This design was run with a modified .lib file in place of the original IHP SG13G2 PDK's. Gate delays, capacitances and power were changed (see the excerpt below), so these are not the results of the original IHP SG13G2. The PDK's .lef, .gds and wire RC files are unchanged.

--- src/rtl/v_pkg.sv ---
// rtl/v_pkg.sv - opcode constants, issue FSM state type and decode helpers
package v_pkg;

  localparam logic [6:0] OPC_OPV     = 7'b1010111;
  localparam logic [6:0] OPC_LOADFP  = 7'b0000111;
  localparam logic [6:0] OPC_STOREFP = 7'b0100111;
  localparam logic [2:0] F3_VCFG     = 3'b111;

  typedef enum logic {IDLE, BUSY} issue_state_t;

  function automatic logic is_vector_op(input logic [31:0] instr);
    return (instr[6:0] == OPC_OPV) || (instr[6:0] == OPC_LOADFP) ||
           (instr[6:0] == OPC_STOREFP);
  endfunction

  // vsetvli/vsetvl retire on their own; the execution units never report them
  function automatic logic is_vcfg_op(input logic [31:0] instr);
    return (instr[6:0] == OPC_OPV) && (instr[14:12] == F3_VCFG);
  endfunction

endpackage

--- src/rtl/v_instr_fifo.sv ---
// rtl/v_instr_fifo.sv - circular instruction FIFO with occupancy count and flush
module v_instr_fifo #(
  parameter int DEPTH = 4,
  parameter int W = 32,
  localparam int CW = $clog2(DEPTH) + 1
) (
  input  logic          clk,
  input  logic          rst,
  input  logic          flush_i,
  input  logic          push_i,
  input  logic [W-1:0]  data_i,
  input  logic          pop_i,
  output logic [W-1:0]  data_o,
  output logic [CW-1:0] count_o,
  output logic          full_o,
  output logic          empty_o
);

  localparam int PW = $clog2(DEPTH);

  logic [W-1:0]  mem_q [DEPTH];
  logic [PW-1:0] wr_q, wr_d;
  logic [PW-1:0] rd_q, rd_d;
  logic [CW-1:0] count_q, count_d;

  always_comb begin
    wr_d    = wr_q;
    rd_d    = rd_q;
    count_d = count_q;
    if (flush_i) begin
      wr_d    = '0;
      rd_d    = '0;
      count_d = '0;
    end else begin
      if (push_i) wr_d = wr_q + 1'b1;
      if (pop_i)  rd_d = rd_q + 1'b1;
      case ({push_i, pop_i})
        2'b10:   count_d = count_q + 1'b1;
        2'b01:   count_d = count_q - 1'b1;
        default: count_d = count_q;
      endcase
    end
  end

  always_ff @(posedge clk or posedge rst) begin
    if (rst) begin
      wr_q    <= '0;
      rd_q    <= '0;
      count_q <= '0;
    end else begin
      wr_q    <= wr_d;
      rd_q    <= rd_d;
      count_q <= count_d;
    end
  end

  // Storage needs no reset: count gates every read.
  always_ff @(posedge clk) begin
    if (push_i && !flush_i) mem_q[wr_q] <= data_i;
  end

  assign data_o  = mem_q[rd_q];
  assign count_o = count_q;
  assign full_o  = (count_q == CW'(DEPTH));
  assign empty_o = (count_q == '0);

endmodule

--- src/rtl/v_issue_queue.sv ---
// rtl/v_issue_queue.sv - vector instruction buffer and single-issue sequencer
// Filters non-vector opcodes, issues one instruction at a time, retires on done/config/timeout.
module v_issue_queue
  import v_pkg::*;
#(
  parameter int DEPTH = 4,
  parameter int TIMEOUT = 64,
  localparam int CW = $clog2(DEPTH) + 1
) (
  input  logic          clk,
  input  logic          nrst,
  input  logic          instr_valid,
  input  logic [31:0]   instr_in,
  output logic          instr_ready,
  input  logic          flush,
  input  logic          exec_done,
  output logic [31:0]   issue_instr,
  output logic          issue_valid,
  output logic          retired,
  output logic          timeout_err,
  output logic          busy,
  output logic [CW-1:0] count
);

  localparam int TW = $clog2(TIMEOUT);

  issue_state_t  state_q;
  logic [31:0]   issue_q;
  logic [TW-1:0] timer_q;
  logic          cfg_q;
  logic          retired_q;
  logic          timeout_q;

  logic          fifo_full;
  logic          fifo_empty;
  logic [31:0]   fifo_head;
  logic [CW-1:0] fifo_count;
  logic          push;
  logic          pop;

  // Non-vector words are still acknowledged through instr_ready, just never stored.
  assign instr_ready = !fifo_full;
  assign push = instr_valid && !fifo_full && !flush && is_vector_op(instr_in);
  assign pop  = (state_q == IDLE) && !fifo_empty && !flush;

  v_instr_fifo #(
    .DEPTH (DEPTH),
    .W     (32)
  ) u_fifo (
    .clk     (clk),
    .rst     (nrst),
    .flush_i (flush),
    .push_i  (push),
    .data_i  (instr_in),
    .pop_i   (pop),
    .data_o  (fifo_head),
    .count_o (fifo_count),
    .full_o  (fifo_full),
    .empty_o (fifo_empty)
  );

  always_ff @(posedge clk or posedge nrst) begin
    if (nrst) begin
      state_q   <= IDLE;
      issue_q   <= '0;
      timer_q   <= '0;
      cfg_q     <= 1'b0;
      retired_q <= 1'b0;
      timeout_q <= 1'b0;
    end else begin
      retired_q <= 1'b0;
      if (flush) begin
        state_q <= IDLE;
        issue_q <= '0;
        timer_q <= '0;
        cfg_q   <= 1'b0;
      end else begin
        case (state_q)
          IDLE: begin
            if (!fifo_empty) begin
              issue_q <= fifo_head;
              cfg_q   <= is_vcfg_op(fifo_head);
              timer_q <= '0;
              state_q <= BUSY;
            end
          end
          BUSY: begin
            timer_q <= timer_q + 1'b1;
            // Leaving BUSY always clears the issue register so the decoder sees a NOP gap.
            if (cfg_q || exec_done) begin
              retired_q <= 1'b1;
              issue_q   <= '0;
              state_q   <= IDLE;
            end else if (timer_q == TW'(TIMEOUT - 1)) begin
              timeout_q <= 1'b1;
              issue_q   <= '0;
              state_q   <= IDLE;
            end
          end
        endcase
      end
    end
  end

  assign issue_instr = issue_q;
  assign issue_valid = (state_q == BUSY);
  assign retired     = retired_q;
  assign timeout_err = timeout_q;
  assign busy        = !fifo_empty || (state_q == BUSY);
  assign count       = fifo_count;

endmodule
--- config.mk ---
export PLATFORM = ihp-sg13g2
export DESIGN_NAME = v_issue_queue
export DESIGN_NICKNAME = d
export VERILOG_FILES = /design/src/rtl/v_pkg.sv /design/src/rtl/v_instr_fifo.sv /design/src/rtl/v_issue_queue.sv
export SDC_FILE = /design/constraint.sdc
export NUM_CORES = 1
export LEC_CHECK = 0
export ABC_AREA = 1
export BUFFER_PORTS_ARGS = -buffer_cell sg13g2_buf_2
export CORE_MARGIN = 17
export CORE_UTILIZATION = 50
export CTS_BUF_LIST = sg13g2_buf_8
export DETAILED_ROUTE_END_ITERATION = 16
export LIB_FILES = /design/modified/sg13g2_stdcell_typ_1p20V_25C.lib
export PLACE_DENSITY = 0.71
export SKIP_CTS_REPAIR_TIMING = 1
export SYNTH_ARGS = -nofsm -noshare
export SYNTH_HDL_FRONTEND = slang
export SYNTH_SLANG_ARGS = --single-unit
--- constraint.sdc ---
create_clock -name clk -period 1.95 [get_ports clk]
set_input_delay 0.195 -clock clk [delete_from_list [all_inputs] [get_ports clk]]
set_output_delay 0.195 -clock clk [all_outputs]
set_load 0.005 [all_outputs]
--- ihp-sg13g2_excerpts/config.mk ---
# Some lines of ihp-sg13g2/config.mk
# A value set with ?= is a default, which the design's own settings replace.
export DONT_USE_CELLS += \
sg13g2_lgcp_1 \
sg13g2_sighold \
sg13g2_slgcp_1 \
sg13g2_dfrbp_2
export CORE_MARGIN ?= 17.5
export PLACE_DENSITY ?= 0.65
export MIN_ROUTING_LAYER    ?= Metal2
export MAX_ROUTING_LAYER    ?= Metal5
--- ihp-sg13g2_excerpts/tech.lef ---
# Some lines of ihp-sg13g2/lef/sg13g2_tech.lef
LAYER Metal2
  TYPE ROUTING ;
  DIRECTION VERTICAL ;
  PITCH 0.48 ;
  WIDTH 0.20 ;
END Metal2
LAYER Metal3
  TYPE ROUTING ;
  DIRECTION HORIZONTAL ;
  PITCH 0.42 ;
  WIDTH 0.20 ;
END Metal3
LAYER Metal4
  TYPE ROUTING ;
  DIRECTION VERTICAL ;
  PITCH 0.48 ;
  WIDTH 0.20 ;
END Metal4
LAYER Metal5
  TYPE ROUTING ;
  DIRECTION HORIZONTAL ;
  PITCH 0.42 ;
  WIDTH 0.20 ;
END Metal5
# Some lines of ihp-sg13g2/lef/sg13g2_stdcell.lef
SITE CoreSite
  CLASS CORE ;
  SIZE 0.48 BY 3.78 ;
END CoreSite
--- ihp-sg13g2_excerpts/setRC.tcl ---
# Some lines of ihp-sg13g2/setRC.tcl
# Resistance in kohm and capacitance in pF, per um of wire. Final timing uses extracted values instead.
set_layer_rc -layer Metal2 -resistance 2.53519E-03 -capacitance 1.69121E-04
set_layer_rc -layer Metal3 -resistance 1.54329E-03 -capacitance 1.82832E-04
set_layer_rc -layer Metal4 -resistance 6.31424E-04 -capacitance 1.66454E-04
set_layer_rc -layer Metal5 -resistance 6.84051E-04 -capacitance 8.57431E-05
set_wire_rc -signal -resistance 2.07259E-03 -capacitance 1.73072E-04
set_wire_rc -clock -resistance 2.48603E-03 -capacitance 1.44812E-04
--- ihp-sg13g2_excerpts/modified/cells.lib ---
/* Modified .lib (not the original IHP SG13G2 values) */
/* Excerpt of the modified library that the flow read. Cells: for some kinds of gate, the type with
   the most total area after synthesis of the first run. It also covers part of the worst setup path
   after layout of the first run. Delay tables are given for some arcs of that path, cut to the rows
   and columns near its slews and loads. Where several tables fit an arc's edges, the slowest sets
   its delay; tables that set no delay on this path are left out. The other tables are samples, cut
   to their first index points. Other cells, attributes and tables are omitted. */
/* /design/modified/sg13g2_stdcell_typ_1p20V_25C.lib (modified) */
library (sg13g2_stdcell_typ_1p20V_25C) {
  delay_model : table_lookup;
  capacitive_load_unit (1,pf);
  leakage_power_unit : "1pW";
  time_unit : "1ns";
  voltage_unit : "1V";
  nom_voltage : 1.2;
  power_lut_template (POWER_7x7ds1) {
    variable_1 : input_transition_time;
    variable_2 : total_output_net_capacitance;
  }
  lu_table_template (TIMING_DELAY_7x7ds1) {
    variable_1 : input_net_transition;
    variable_2 : total_output_net_capacitance;
  }
  power_lut_template (passive_POWER_7x1ds1) {
    variable_1 : input_transition_time;
  }
  cell (sg13g2_a21oi_1) {
    area : 9.072;
    cell_leakage_power : 165.992;
    pin (Y) {
      direction : "output";
      function : "!((A1*A2)+B1)";
      max_capacitance : 0.3;
      timing () {
        related_pin : "A1";
        timing_sense : negative_unate;
        timing_type : combinational;
        cell_rise (TIMING_DELAY_7x7ds1) {
          index_1 ("0.0186, 0.0966");
          index_2 ("0.001, 0.0234");
          values ( \
            "0.0426883, 0.16262", \
            "0.0661095, 0.192157" \
          );
        }
      }
    }
    pin (A1) {
      direction : "input";
      capacitance : 0.0030742;
      rise_capacitance : 0.00304564;
      fall_capacitance : 0.00310276;
    }
    pin (A2) {
      direction : "input";
      capacitance : 0.00311048;
      rise_capacitance : 0.00315774;
      fall_capacitance : 0.00306322;
    }
    pin (B1) {
      direction : "input";
      capacitance : 0.00293586;
      rise_capacitance : 0.00300778;
      fall_capacitance : 0.00286395;
    }
  }
  cell (sg13g2_and2_1) {
    area : 9.072;
    cell_leakage_power : 181.645;
    pin (X) {
      direction : "output";
      function : "(A*B)";
      max_capacitance : 0.3;
      timing () {
        related_pin : "A";
        timing_sense : positive_unate;
        timing_type : combinational;
        cell_rise (TIMING_DELAY_7x7ds1) {
          index_1 ("0.0186, 0.0966");
          index_2 ("0.001, 0.0234, 0.039");
          values ( \
            "0.0570158, 0.116171, 0.153755", \
            "0.084699, 0.144691, 0.18221" \
          );
        }
      }
    }
    pin (A) {
      direction : "input";
      capacitance : 0.00292394;
      rise_capacitance : 0.00292603;
      fall_capacitance : 0.00292185;
    }
    pin (B) {
      direction : "input";
      capacitance : 0.00291654;
      rise_capacitance : 0.00297792;
      fall_capacitance : 0.00285515;
    }
  }
  cell (sg13g2_buf_1) {
    area : 7.2576;
    pin (X) {
      direction : "output";
      function : "A";
      max_capacitance : 0.3;
      timing () {
        related_pin : "A";
        timing_sense : positive_unate;
        timing_type : combinational;
        cell_rise (TIMING_DELAY_7x7ds1) {
          index_1 ("0.0186, 0.0966, 0.174");
          index_2 ("0.001, 0.0234, 0.039, 0.0648");
          values ( \
            "0.0392637, 0.0910989, 0.125524, 0.182347", \
            "0.0655497, 0.11789, 0.152371, 0.209105", \
            "0.0819925, 0.134915, 0.169331, 0.22616" \
          );
        }
      }
    }
    pin (A) {
      direction : "input";
      capacitance : 0.00196915;
      rise_capacitance : 0.00199468;
      fall_capacitance : 0.00194362;
    }
  }
  cell (sg13g2_buf_4) {
    area : 14.5152;
    cell_leakage_power : 583.622;
    pin (X) {
      direction : "output";
      function : "A";
      max_capacitance : 1.2;
    }
    pin (A) {
      direction : "input";
      capacitance : 0.00322087;
      rise_capacitance : 0.0033575;
      fall_capacitance : 0.00308425;
    }
  }
  cell (sg13g2_dfrbpq_1) {
    area : 48.9888;
    cell_leakage_power : 1301.82;
    pin (Q) {
      direction : "output";
      function : "IQ";
      max_capacitance : 0.3;
      timing () {
        related_pin : "CLK";
        timing_sense : non_unate;
        timing_type : rising_edge;
        cell_rise (TIMING_DELAY_7x7ds1) {
          index_1 ("0.0186, 0.0966");
          index_2 ("0.001, 0.0234");
          values ( \
            "0.12036, 0.170598", \
            "0.14929, 0.199971" \
          );
        }
      }
    }
    pin (CLK) {
      direction : "input";
      capacitance : 0.00235423;
      rise_capacitance : 0.00252395;
      fall_capacitance : 0.00215622;
      internal_power () {
        rise_power (passive_POWER_7x1ds1) {
          index_1 ("0.0186, 0.0966");
          values ( \
            "0.0102735, 0.00991427" \
          );
        }
      }
    }
    pin (D) {
      direction : "input";
      capacitance : 0.00120668;
      rise_capacitance : 0.0011981;
      fall_capacitance : 0.00121526;
    }
    pin (RESET_B) {
      direction : "input";
      capacitance : 0.00432366;
      rise_capacitance : 0.0043321;
      fall_capacitance : 0.00431662;
    }
    ff (IQ,IQN) {
      clear : "RESET_B'";
      clocked_on : "CLK";
      next_state : "D";
    }
  }
  cell (sg13g2_inv_1) {
    area : 5.4432;
    cell_leakage_power : 110.886;
    pin (Y) {
      direction : "output";
      function : "!(A)";
      max_capacitance : 0.3;
      timing () {
        related_pin : "A";
        timing_sense : negative_unate;
        timing_type : combinational;
        cell_fall (TIMING_DELAY_7x7ds1) {
          index_1 ("0.0186, 0.0966, 0.174");
          index_2 ("0.001, 0.0234, 0.039");
          values ( \
            "0.022071, 0.0800845, 0.118335", \
            "0.0440495, 0.130813, 0.172585", \
            "0.0559515, 0.168603, 0.217751" \
          );
        }
      }
    }
    pin (A) {
      direction : "input";
      capacitance : 0.00252336;
      rise_capacitance : 0.0025689;
      fall_capacitance : 0.00247782;
    }
  }
  cell (sg13g2_mux2_1) {
    area : 18.144;
    cell_leakage_power : 583.823;
    pin (X) {
      direction : "output";
      function : "(!S*A0)+(S*A1)";
      max_capacitance : 0.3;
      timing () {
        related_pin : "A0";
        timing_sense : positive_unate;
        timing_type : combinational;
        cell_rise (TIMING_DELAY_7x7ds1) {
          index_1 ("0.0186, 0.0966, 0.174");
          index_2 ("0.001, 0.0234");
          values ( \
            "0.0754296, 0.142855", \
            "0.109336, 0.177079", \
            "0.13241, 0.201005" \
          );
        }
      }
    }
    pin (A0) {
      direction : "input";
      capacitance : 0.00294738;
      rise_capacitance : 0.00299239;
      fall_capacitance : 0.00290236;
    }
    pin (A1) {
      direction : "input";
      capacitance : 0.00305769;
      rise_capacitance : 0.00310251;
      fall_capacitance : 0.00301286;
    }
    pin (S) {
      direction : "input";
      capacitance : 0.00535333;
      rise_capacitance : 0.00540239;
      fall_capacitance : 0.00530427;
    }
  }
  cell (sg13g2_nand2_1) {
    area : 7.2576;
    cell_leakage_power : 193.365;
    pin (Y) {
      direction : "output";
      function : "!(A*B)";
      max_capacitance : 0.3;
      timing () {
        related_pin : "A";
        timing_sense : negative_unate;
        timing_type : combinational;
        cell_fall (TIMING_DELAY_7x7ds1) {
          index_1 ("0.0966, 0.174");
          index_2 ("0.001, 0.0234");
          values ( \
            "0.057695, 0.180503", \
            "0.0716922, 0.219306" \
          );
        }
      }
      internal_power () {
        related_pin : "B";
        rise_power (POWER_7x7ds1) {
          index_1 ("0.0186, 0.0966");
          index_2 ("0.001, 0.0234");
          values ( \
            "0.00140025, 0.00150616", \
            "0.00129074, 0.00140844" \
          );
        }
      }
    }
    pin (A) {
      direction : "input";
      capacitance : 0.00354969;
      rise_capacitance : 0.003601;
      fall_capacitance : 0.00349839;
    }
    pin (B) {
      direction : "input";
      capacitance : 0.00366309;
      rise_capacitance : 0.00380812;
      fall_capacitance : 0.00351805;
    }
  }
  cell (sg13g2_nor2_1) {
    area : 7.2576;
    cell_leakage_power : 116.093;
    pin (Y) {
      direction : "output";
      function : "!(A+B)";
      max_capacitance : 0.3;
    }
    pin (A) {
      direction : "input";
      capacitance : 0.00304068;
      rise_capacitance : 0.00301218;
      fall_capacitance : 0.00306918;
    }
    pin (B) {
      direction : "input";
      capacitance : 0.00291906;
      rise_capacitance : 0.00299277;
      fall_capacitance : 0.00284534;
    }
  }
  cell (sg13g2_nor3_2) {
    area : 16.3296;
    pin (Y) {
      direction : "output";
      function : "!(A+B+C)";
      max_capacitance : 0.6;
      timing () {
        related_pin : "C";
        timing_sense : negative_unate;
        timing_type : combinational;
        cell_rise (TIMING_DELAY_7x7ds1) {
          index_1 ("0.0186, 0.0966");
          index_2 ("0.001, 0.0468");
          values ( \
            "0.0476868, 0.261132", \
            "0.0716132, 0.291324" \
          );
        }
      }
    }
    pin (A) {
      direction : "input";
      capacitance : 0.00575969;
      rise_capacitance : 0.00569391;
      fall_capacitance : 0.00582547;
    }
    pin (B) {
      direction : "input";
      capacitance : 0.0057518;
      rise_capacitance : 0.00575015;
      fall_capacitance : 0.00575344;
    }
    pin (C) {
      direction : "input";
      capacitance : 0.00557185;
      rise_capacitance : 0.00574315;
      fall_capacitance : 0.00540054;
    }
  }
  cell (sg13g2_o21ai_1) {
    area : 9.072;
    cell_leakage_power : 248.214;
    pin (Y) {
      direction : "output";
      function : "!((A1+A2)*B1)";
      max_capacitance : 0.3;
      timing () {
        related_pin : "B1";
        timing_sense : negative_unate;
        timing_type : combinational;
        when : "(!A1 * A2)";
        cell_rise (TIMING_DELAY_7x7ds1) {
          index_1 ("0.0186, 0.0966");
          index_2 ("0.001, 0.0234, 0.039");
          values ( \
            "0.0259492, 0.102824, 0.154589", \
            "0.0494921, 0.145783, 0.198674" \
          );
        }
      }
      internal_power () {
        related_pin : "B1";
        rise_power (POWER_7x7ds1) {
          index_1 ("0.0186, 0.0966");
          index_2 ("0.001, 0.0234");
          values ( \
            "0.00141543, 0.00184466", \
            "0.00128725, 0.0016474" \
          );
        }
      }
    }
    pin (A1) {
      direction : "input";
      capacitance : 0.00316926;
      rise_capacitance : 0.00325633;
      fall_capacitance : 0.00308218;
    }
    pin (A2) {
      direction : "input";
      capacitance : 0.00314016;
      rise_capacitance : 0.00331589;
      fall_capacitance : 0.00296444;
    }
    pin (B1) {
      direction : "input";
      capacitance : 0.00301705;
      rise_capacitance : 0.00310164;
      fall_capacitance : 0.00293246;
    }
  }
  cell (sg13g2_or3_1) {
    area : 12.7008;
    cell_leakage_power : 204.831;
    pin (X) {
      direction : "output";
      function : "(A+B+C)";
      max_capacitance : 0.3;
      timing () {
        related_pin : "A";
        timing_sense : positive_unate;
        timing_type : combinational;
        cell_rise (TIMING_DELAY_7x7ds1) {
          index_1 ("0.0186, 0.0966, 0.174");
          index_2 ("0.001, 0.0234, 0.039");
          values ( \
            "0.0438984, 0.089894, 0.119617", \
            "0.0717006, 0.117964, 0.14766", \
            "0.0906025, 0.137609, 0.167279" \
          );
        }
      }
    }
    pin (A) {
      direction : "input";
      capacitance : 0.00313902;
      rise_capacitance : 0.00315182;
      fall_capacitance : 0.00312623;
    }
    pin (B) {
      direction : "input";
      capacitance : 0.00305843;
      rise_capacitance : 0.0031029;
      fall_capacitance : 0.00301396;
    }
    pin (C) {
      direction : "input";
      capacitance : 0.00290773;
      rise_capacitance : 0.00302426;
      fall_capacitance : 0.0027912;
    }
  }
  cell (sg13g2_tiehi) {
    area : 7.2576;
    cell_leakage_power : 134.713;
    pin (L_HI) {
      direction : "output";
      function : "1";
    }
  }
  cell (sg13g2_xnor2_1) {
    area : 14.5152;
    cell_leakage_power : 280.464;
    pin (Y) {
      direction : "output";
      function : "!(A^B)";
      max_capacitance : 0.3;
      timing () {
        related_pin : "A";
        timing_sense : non_unate;
        timing_type : combinational;
        cell_rise (TIMING_DELAY_7x7ds1) {
          index_1 ("0.0186, 0.0966");
          index_2 ("0.001, 0.0234, 0.039");
          values ( \
            "0.042429, 0.145404, 0.215551", \
            "0.0639115, 0.170495, 0.240926" \
          );
        }
      }
    }
    pin (A) {
      direction : "input";
      capacitance : 0.00522826;
      rise_capacitance : 0.00525913;
      fall_capacitance : 0.0051974;
    }
    pin (B) {
      direction : "input";
      capacitance : 0.00473213;
      rise_capacitance : 0.00475194;
      fall_capacitance : 0.00471232;
    }
  }
}
The following results are with the modified .lib, not the original.
Cells and area after synthesis of the first run, for the excerpt's cell types --
Cells by type:
- dfrbpq_1 | number 177, total area 8671.0 µm²
- nand2_1 | number 210, total area 1524.1 µm²
- o21ai_1 | number 154, total area 1397.1 µm²
- a21oi_1 | number 78, total area 707.6 µm²
- inv_1 | number 84, total area 457.2 µm²
- buf_4 | number 17, total area 246.8 µm²
- buf_1 | number 19, total area 137.9 µm²
- nor2_1 | number 15, total area 108.9 µm²
- or3_1 | number 2, total area 25.4 µm²
- and2_1 | number 2, total area 18.1 µm²
- mux2_1 | number 1, total area 18.1 µm²
- nor3_2 | number 1, total area 16.3 µm²
- xnor2_1 | number 1, total area 14.5 µm²
- tiehi | number 1, total area 7.3 µm²
- types not in the excerpt (19) | number 105, total area 1114.8 µm²
- total | number 867, total area 14465.2 µm²

Worst setup path after layout of the first run, arc by arc --
With extracted wires. A load is pins plus wire; the timer also models wire resistance, so a delay can differ from the table's value at that load.
Launch: kind reg-to-reg, launch clock arrival 0.2190 ns
Arc by arc:
- dfrbpq_1 | arc CLK->Q, transitions rise->rise, wire delay to the input 0.0000 ns, input transition 0.0194 ns, fanout 3, load capacitance 0.0131 pF, arc delay 0.1478 ns, output arrival 0.3668 ns
- inv_1 | arc A->Y, transitions rise->fall, wire delay to the input 0.0001 ns, input transition 0.0477 ns, fanout 4, load capacitance 0.0245 pF, arc delay 0.1017 ns, output arrival 0.4686 ns
- nor3_2 | arc C->Y, transitions fall->rise, wire delay to the input 0.0002 ns, input transition 0.0917 ns, fanout 3, load capacitance 0.0223 pF, arc delay 0.1717 ns, output arrival 0.6405 ns
- nor2_2 | arc B->Y, transitions rise->fall, wire delay to the input 0.0004 ns, input transition 0.1792 ns, fanout 3, load capacitance 0.0157 pF, arc delay 0.0944 ns, output arrival 0.7353 ns
- nand2_2 | arc B->Y, transitions fall->rise, wire delay to the input 0.0001 ns, input transition 0.0654 ns, fanout 5, load capacitance 0.0324 pF, arc delay 0.1000 ns, output arrival 0.8354 ns
- nor2_2 | arc B->Y, transitions rise->fall, wire delay to the input 0.0001 ns, input transition 0.0908 ns, fanout 3, load capacitance 0.0157 pF, arc delay 0.0701 ns, output arrival 0.9055 ns
- inv_2 | arc A->Y, transitions fall->rise, wire delay to the input 0.0001 ns, input transition 0.0471 ns, fanout 7, load capacitance 0.0402 pF, arc delay 0.0979 ns, output arrival 1.0035 ns
- buf_1 | arc A->X, transitions rise->rise, wire delay to the input 0.0012 ns, input transition 0.1020 ns, fanout 5, load capacitance 0.0221 pF, arc delay 0.1159 ns, output arrival 1.1205 ns
- buf_1 | arc A->X, transitions rise->rise, wire delay to the input 0.0003 ns, input transition 0.0773 ns, fanout 5, load capacitance 0.0238 pF, arc delay 0.1119 ns, output arrival 1.2327 ns
- buf_1 | arc A->X, transitions rise->rise, wire delay to the input 0.0004 ns, input transition 0.0817 ns, fanout 8, load capacitance 0.0374 pF, arc delay 0.1433 ns, output arrival 1.3764 ns
- nand2_1 | arc A->Y, transitions rise->fall, wire delay to the input 0.0006 ns, input transition 0.1245 ns, fanout 1, load capacitance 0.0044 pF, arc delay 0.0830 ns, output arrival 1.4600 ns
- o21ai_1 | arc B1->Y, transitions fall->rise, wire delay to the input 0.0000 ns, input transition 0.0596 ns, fanout 1, load capacitance 0.0036 pF, arc delay 0.0485 ns, output arrival 1.5085 ns
End of the path: arrival 1.5086 ns, required time 2.0642 ns, path slack 0.5556 ns

The following results are with the modified .lib, not the original.
==> results of run 1 <==
## path summary, 6_finish.rpt
path | end | slack, ps | cells after the start
max in group asynchronous | issue_instr[23] | 1320 | 4
setup reg to reg | u_fifo.mem_q[1][22] | 560 | 11
setup / recovery | u_fifo.mem_q[1][22] | 560 | 11
hold reg to reg | u_fifo.mem_q[1][3] | 220 | 1
hold / removal | u_fifo.wr_q[0] | 130 | 2
min in group asynchronous | issue_instr[10] | 210 | 2
## critical path, cell delays in order, from the launching register on
cell and delay (ps):
dfrbpq_1 150, inv_1 100, nor3_2 170, nor2_2 90
nand2_2 100, nor2_2 70, inv_2 100, buf_1 120
buf_1 110, buf_1 140, nand2_1 80, o21ai_1 50
## flip-flops by register name, summed over array words and instances, names as in the netlist
signal	cells
u_fifo.rd_q	2
timer_q	6
cfg_q	1
retired	1
issue_valid	1
u_fifo.count_o	3
u_fifo.mem_q	128
timeout_err	1
u_fifo.wr_q	2
issue_instr	32
## power by group through the flow
stage / Combinational [mW] / Clock, mW / Sequential, mW
after floorplan: 1.10 / 0 / 5.18
after global placement: 1.69 / 0 / 5.21
after detailed placement: 1.70 / 0 / 5.22
after CTS: 1.71 / 2.37 / 5.19
after global routing: 1.93 / 2.54 / 5.22
final: 1.70 / 2.35 / 5.19
## kinds of logic after synthesis
family / after synthesis
buf+inv: 141
simple gates: 283
mux: 1
xor+xnor: 1
other cells: 1
compound gates: 263
flops: 177
## synth_stat cells (2+ instances only)
cell | count | area [um^2]
a21o_1 | 2 | 25.40
a21oi_1 | 78 | 707.6
a21oi_2 | 2 | 29.03
a22oi_1 | 27 | 292.9
and2_1 | 2 | 18.14
buf_1 | 19 | 137.9
buf_2 | 13 | 117.9
buf_4 | 17 | 246.8
buf_8 | 3 | 70.76
dfrbpq_1 | 177 | 8671
inv_1 | 84 | 457.2
inv_2 | 2 | 14.52
inv_4 | 3 | 32.66
nand2_1 | 210 | 1524
nand2_2 | 3 | 32.66
nand2b_1 | 17 | 154.2
nand3_1 | 7 | 63.50
nor2_1 | 15 | 108.9
nor2_2 | 10 | 108.9
nor2b_1 | 4 | 36.29
nor3_1 | 5 | 45.36
o21ai_1 | 154 | 1397
or2_1 | 2 | 18.14
or3_1 | 2 | 25.40
## metal layers
layer / share of wire, % / global-route usage [%]
Metal2: 56 / 20.69
Metal3: 43 / 13.23
Metal4: 1.2 / 0
Metal5: 0 / 0
## through the flow
step / utilization (%) / cell area [um^2] / worst slack [ps]
after floorplan: - / 15390 / 820.0
after global placement: 57.15 / 16110 / 474.1
after detailed placement: 57.15 / 16110 / 452.0
after CTS: 61.54 / 17340 / 526.0
after global routing: 61.54 / 17340 / 376.2
final: 61.54 / 17340 / 555.6
## final cells by class
type | instances | share of cell area [%]
Clock inverter | 15 | 0.4708
Sequential cell | 177 | 49.99
Timing Repair Buffer | 158 | 7.448
Clock buffer | 49 | 6.664
Tie cell | 128 | 5.356
Inverter | 89 | 2.908
Multi-Input combinational cell | 548 | 27.16
==> metrics, run 1 <==
GR Overflow Total=0; Setup crit start=u_fifo.count_o[2]; final cycle utilization of the critical path=between 70% and 80%; routability cong.=about 0.47; critical path arrival=between 1500 and 2000 ps; TritonCTS clock tree=built; Max Clock Freq=717.2 MHz; maximum number of pins on one net before global-route repair=17; final hold violation count=0; Sequential Power Share=a little under three fifths; RSZ-0062 raised after global routing=false; Longest Clk Path Bufs=3; Setup CP Type=reg -> reg; pins over their fanout limit=1; commonest cells after routing, fill and taps aside=nand2_1, dfrbpq_1, o21ai_1; setup TNS=0 ps; post-synthesis xor/xnor area fraction=0.1003%; Clk pin slew, worst setup/hold paths=~20 ps; commonest non-fill, non-tap cell in the layout=nand2_1; clock skew=6.385 ps; Metal2 wire length=between 10 and 15 mm; total power=between 9 and 10 mW; I/O Buffers=76; outcome=finished, violations left; P_int=just under 7 mW; antenna violations before repair=0; routed wl Metal3=~11 mm; Total GRT Usage=between 8 and 9%; Core Rows=between 40 and 50; Hold Path Class=in -> reg; Die Y=204.1 um; CP max FO=8; Compound-Gate Fraction of Synth Area=between 15 and 20%; Final Hold Slack=around 130 ps; H-tree depth=5; area grow syn2layout=19.89%; Metal4 WL=between 300 and 400 um; P_sw=2.271 mW; Least-Margin Pin Slew=around 240 ps; Worst Setup Start Kind=register; Final setup viols=0; Vias/cell=5.401; CP Capture Type=register; Skew-Pair Late Insertion Delay=roughly 220 ps; post-synth cell types=33; first-pass GRT wire length=a little over 40 mm; Post-DP HPWL=19.52 mm; DIE WIDTH=between 200 and 250 um; sequential-to-total area share from yosys stat=between 50% and 60%; synthesis-stage register bit count=around 180; Clock power frac=25.4%; RR Startpoint=u_fifo.count_o[2]; final cell count without fillers=between 1000 and 1500; CTS root buf=buf_8; largest family of logic cells by synthesized area=compound AO/OA/AOI/OAI gates; ANT cells=0; Cell Area, Synth=14470 um^2; Worst slew margin=approximately 90%; min cycle time layout=~1400 ps; Initial Utilization=51.33%; Residual DRC=0; Final ANT Viol Nets=0; post-synthesis simple-gate area fraction=between 10% and 20%; number of max-cap violations=0; failing checks=max-fanout violations; # fillers=1498; total CTS buffers=49; wirelength, routed=about 26 mm; CTS Sinks=approximately 180; Comb power frac=a little under a fifth; Routed WL per cell=~22 um; core area=~28000 um^2; final slew viol count=0; die area=roughly 42000 um^2; multi-input logic area=approximately 4700 um^2; Top FF cell, synth=dfrbpq_1; Worst EP required=between 2000 and 2500 ps; warnings from Yosys=1; FF/Latch Area=8671 um^2; Top Ports=just under 80; mux contribution to synthesized area=0.1254%; tap cells=0; layout cell share with drive strength beyond 1=approximately an eighth; Nets=1188; placed cell count=1100; sw frac=between 20% and 30%; startpoint of the worst hold path=flush; Max VDD drop=roughly 6.6 mV; vias in the first global route=around 6500; Leak=~1700 nW; Vias=approximately 6300; Pre-Repair DR Iteration Count=4; Syn Inst Count=867; Syn Area/Cell=16.69 um^2; 1st-iter DRT viols=340; pwr/cell area=532.3 nW/um^2
Note: power is estimated with default switching activity, not from simulation.
==> inputs of run 2 (changes only) <==
--- a/config.mk
+++ b/config.mk
@@ -12,7 +12,7 @@
 export CTS_BUF_LIST = sg13g2_buf_8
 export DETAILED_ROUTE_END_ITERATION = 16
 export LIB_FILES = /design/modified/sg13g2_stdcell_typ_1p20V_25C.lib
-export PLACE_DENSITY = 0.71
+export PLACE_DENSITY = 0.74
 export SKIP_CTS_REPAIR_TIMING = 1
 export SYNTH_ARGS = -nofsm -noshare
 export SYNTH_HDL_FRONTEND = slang
==> constraint.sdc (replaced) <==
create_clock -name clk -period 1.2 [get_ports clk]
set_input_delay 0.12 -clock clk [delete_from_list [all_inputs] [get_ports clk]]
set_output_delay 0.12 -clock clk [all_outputs]
set_load 0.005 [all_outputs]
The following results are with the modified .lib, not the original.
==> metrics, run 2 (synthesis gave the netlist of run 1 again) <==
Hold Path Class=in -> reg; routed wl Metal3=~11 mm; critical path's slowest cell=dfrbpq_1; CP Capture Type=register; FF/Latch Area=8671 um^2; max reg flops=around 130; area grow syn2layout=21.74%; Skew-Pair Late Insertion Delay=roughly 220 ps; pins over their fanout limit=1; setup TNS=0 ps; Setup CP Type=reg -> reg; core area=about 28000 um^2; Pre-Repair DR Iteration Count=4; fin area=between 15000 and 20000 um^2; critical path arrival=about 1200 ps; commonest cells after routing, fill and taps aside=nand2_1, dfrbpq_1, o21ai_1; RSZ-0062 raised after global routing=false; Vias/cell=~5.3; Metal2 wire length=13.76 mm; TritonCTS clock tree=built; wirelength, routed=between 20 and 30 mm; final cycle utilization of the critical path=~90%; final hold violation count=0; final cell count without fillers=1195; placed cell count=1127; routability cong.=slightly below 0.5; R2R setup slack=between 100 and 150 ps; Total GRT Usage=under 10%; Worst Setup Start Kind=register; antenna violations before repair=0; total CTS buffers=49; Core Rows=44; commonest non-fill, non-tap cell in the layout=nand2_1; largest stage delay on the critical path=roughly 190 ps; Top Ports=between 70 and 80; Vias=6313; Cell Area, Placed=about 16000 um^2; pwr/cell area=roughly 860 nW/um^2; final slew viol count=0; outcome=finished, violations left; Routed WL per cell=21.41 um; vias in the first global route=approximately 6700; CTS Sinks=177; layout cell share with drive strength beyond 1=~14%; Residual DRC=0; Metal4 WL=about 410 um; Worst slew margin=between 90% and 100%; Die Y=between 200 and 250 um; Top reg by flops=u_fifo.mem_q; CTS root buf=buf_8; H-tree depth=5; # fillers=1447; Longest Clk Path Bufs=3; Least-Margin Pin Slew=~210 ps; Max VDD drop=~15 mV; clock skew=approximately 4.0 ps; Nets=1219; multi-input logic area=4714 um^2; Clk pin slew, worst setup/hold paths=roughly 20 ps; reg2reg path depth=8; Top Layer Used=Metal5; DP Worst Slack=-0.04607 ps; tap cells=0; 1st-iter DRT viols=around 270; critical path cell sequence=inv_1 -> buf_2 -> nand2_1 -> a22oi_1 -> nand2_1 -> or3_1 -> or3_1 -> o21ai_1; Initial Utilization=between 50% and 60%; Leak=~1700 nW; Worst EP required=around 1300 ps; min cycle time layout=1084 ps; Post-DP HPWL=just under 20 mm; Max Clock Freq=922.9 MHz; Final setup viols=0; CP max FO=7; maximum number of pins on one net before global-route repair=17; first-pass GRT wire length=41.10 mm; final worst slack=116.5 ps; die area=41650 um^2; DIE WIDTH=roughly 200 um; Final ANT Viol Nets=0; hold-critical path depth=2; number of max-cap violations=0; failing checks=max-fanout violations; ANT cells=0; GR Overflow Total=0; I/O Buffers=76
run 2: changes by cell type in the layout (fill, tap and decap cells not counted), sizes merged:
cell	delta
buf	+31
run 2: report_power, final:
| group | total [mW] | internal [mW] | switching, mW |
|---|---|---|---|
| registers | 8.44 | 8.20 | 0.241 |
| logic | 2.84 | 0.905 | 1.93 |
| clock network | 3.82 | 2.26 | 1.56 |
run 2: metal layers:
layer | global-route usage [%] | up-vias
Metal1 | - | 3492
Metal2 | 20.41 | 2739
Metal3 | 13.67 | 80
Metal4 | 0 | 2
Metal5 | 0 | -
run 2: per-stage QoR:
stage                     hold slack [ps]  power [mW]  utilization (%)
after floorplan                     203.9       10.21                -
after global placement              212.0       11.25            57.95
after detailed placement            213.8       11.30            57.95
after CTS                           37.46       15.13            62.34
after global routing                39.42       15.83            62.49
final                               51.57       15.09            62.49
run 2: area by class of cell:
class / instances / area share (%)
clock buffers: 49 / 6.563
clock inverters: 15 / 0.4636
inverters: 89 / 2.864
multi-input cells: 548 / 26.77
flip-flops and latches: 177 / 49.24
tie cells: 128 / 5.275
repair buffers: 189 / 8.830
run 2: worst paths after layout:
kind / to / startpoint
worst max-delay path: cfg_q / u_fifo.rd_q[0]
worst min-delay path: u_fifo.wr_q[0] / flush
worst max register to register: cfg_q / u_fifo.rd_q[0]
worst min register to register: u_fifo.mem_q[3][3] / u_fifo.mem_q[3][3]
max in group asynchronous: issue_instr[25] / nrst
min in group asynchronous: issue_instr[14] / nrst
run 2: critical path: cells and delay by family, from the launching register on:
family                 cells  cell delay, ps
and+or+nand+nor            4             410
DFF                        1             190
buffers and inverters      2             250
AOI/OAI and AO/OA          2             130
==> inputs of run 3 (changes only) <==
--- a/config.mk
+++ b/config.mk
@@ -16,4 +16,5 @@
 export SKIP_CTS_REPAIR_TIMING = 1
 export SYNTH_ARGS = -nofsm -noshare
 export SYNTH_HDL_FRONTEND = slang
+export SYNTH_HIERARCHICAL = 1
 export SYNTH_SLANG_ARGS = --single-unit
The following results are with the modified .lib, not the original.
==> metrics, run 3 <==
antenna violations before repair=0; commonest non-fill, non-tap cell in the layout=dfrbpq_1; number of max-cap violations=0; maximum number of pins on one net before global-route repair=17; top cell type by total area after synthesis=dfrbpq_1; final cycle utilization of the critical path=117.6%; Final Hold Slack=88.76 ps; # fillers=about 1400; Vias/cell=5.560; TritonCTS clock tree=built; Total GRT Usage=8.525%; Synth area leaders=dfrbpq_1, a21oi_1, nor2_1; Longest Clk Path Bufs=3; Syn Inst Count=974; tap cells=0; Top reg by flops=u_fifo/mem_q; Syn Area/Cell=roughly 16 um^2; total power=roughly 16 mW; Final ANT Viol Nets=0; Vias=around 7400; post-synth cell types=28; pins over their fanout limit=1; routability cong.=about 0.46; max reg flops=approximately 130; core area=about 31000 um^2; Top Ports=77; Setup CP Type=reg -> reg; min cycle time layout=about 1400 ps; final hold violation count=0; Max Clock Freq=approximately 710 MHz; Core Rows=46; wirelength, routed=around 30 mm; Residual DRC=0; CP Capture Type=register; first-pass GRT wire length=44.70 mm; pwr/cell area=751.2 nW/um^2; Worst EP required=about 1300 ps; Pre-Repair DR Iteration Count=5; I/O Buffers=76; critical path arrival=1540 ps; vias in the first global route=around 7400; CTS root buf=buf_8; synthesis-stage register bit count=approximately 180; Initial Utilization=around half; Hold Path Class=in -> reg; Post-DP HPWL=between 20 and 25 mm; clock skew=about 5.3 ps; outcome=finished, violations left; Top FF cell, synth=dfrbpq_1; Nets=between 1000 and 1500; 1st-iter DRT viols=approximately 410; Least-Margin Pin Slew=~220 ps; Routed WL per cell=22.88 um; synth cell count leaders=dfrbpq_1, a21oi_1, nor2_1; CP max FO=8; final worst slack=-211.3 ps; failing checks=max-fanout violations, negative setup slack; sequential-to-total area share from yosys stat=55.40%; DIE WIDTH=~210 um; CTS Sinks=177; Leak=between 1500 and 2000 nW; H-tree depth=5; most frequent cell after synthesis=dfrbpq_1; Clk pin slew, worst setup/hold paths=20 ps; final slew viol count=0; Worst slew margin=between 90 and 100%; warnings from Yosys=4; Skew-Pair Late Insertion Delay=~230 ps; Final setup viols=around 130; area grow syn2layout=32.46%; GR Overflow Total=0; commonest cells after routing, fill and taps aside=dfrbpq_1, a21oi_1, tiehi; RSZ-0062 raised after global routing=true; die area=about 44000 um^2; post-synth top area share=between 50% and 60%; Die Y=210.9 um; Worst Setup Start Kind=register; Final Util=around two thirds; Max VDD drop=~13 mV; layout cell share with drive strength beyond 1=between 30% and 40%; Cell Area, Synth=about 16000 um^2; total CTS buffers=between 40 and 50; ANT cells=0
## run 3: metrics by stage
step	TNS, ps	instances	cell area (um^2)	worst slack (ps)
6_report	-19230	1333	20730	-211.3
5_1_grt	-26740	1333	20730	-276.0
4_1_cts	-15870	1316	18800	-190.9
3_5_place_dp	-14410	1252	17560	-182.5
3_3_place_gp	-8637	1252	17560	-131.2
2_1_floorplan	-85.61	1101	16740	-4.280
## run 3: cell families (layout without fill, tap and decap cells)
logic type      after synthesis  after routing  synth area share (%)
compound gates              240            240                 14.31
buf+inv                     158            390                 8.625
flops                       177            177                 55.40
other cells                   1            128               0.04637
simple gates                398            398                 21.62
## run 3: cell type report
cell class                 instances  area [um^2]  share of cell area, %
multi-input combinational        638         6134                  29.59
inverter                          92        513.5                  2.477
timing repair buffer             234         3244                  15.65
tie                              128        929.0                  4.481
sequential                       177         8675                  41.84
clock buffer                      49         1156                  5.575
clock inverter                    15        81.65                 0.3938
## run 3: final timing paths
| path | from | to | slack, ps | depth (start not counted) |
|---|---|---|---|---|
| worst max-delay path | u_fifo/count_o[1] | u_fifo/mem_q[2][19] | -210 | 14 |
| worst min-delay path | exec_done | retired | 90 | 3 |
| worst max register to register | u_fifo/count_o[1] | u_fifo/mem_q[2][19] | -210 | 14 |
| worst min register to register | timeout_err | timeout_err | 230 | 2 |
| max in group asynchronous | nrst | issue_instr[7] | 730 | 4 |
| min in group asynchronous | nrst | retired | 190 | 2 |
## run 3: critical path, stage by stage, from the launching register on
cell and delay [ps]:
dfrbpq_2 140, or2_1 60, nor2_2 30, inv_2 40
nand3_1 120, nor4_2 210, inv_2 80, nor2_2 110
nand2_2 110, nor2_2 110, buf_2 90, buf_16 70
buf_16 60, buf_1 50, a21oi_1 50
## run 3: where the power goes
group          switching [mW]  total, mW  internal, mW
Combinational            1.75       3.28          1.53
Clock                    1.57       3.83          2.26
Sequential              0.206       8.47          8.26
## run 3: routing by layer
layer	routed length [um]	GRT usage [%]	vias up
Metal5	0	0	-
Metal4	1432	0.1288	0
Metal3	13500	14.24	214
Metal2	15560	20.38	3301
Metal1	-	-	3897
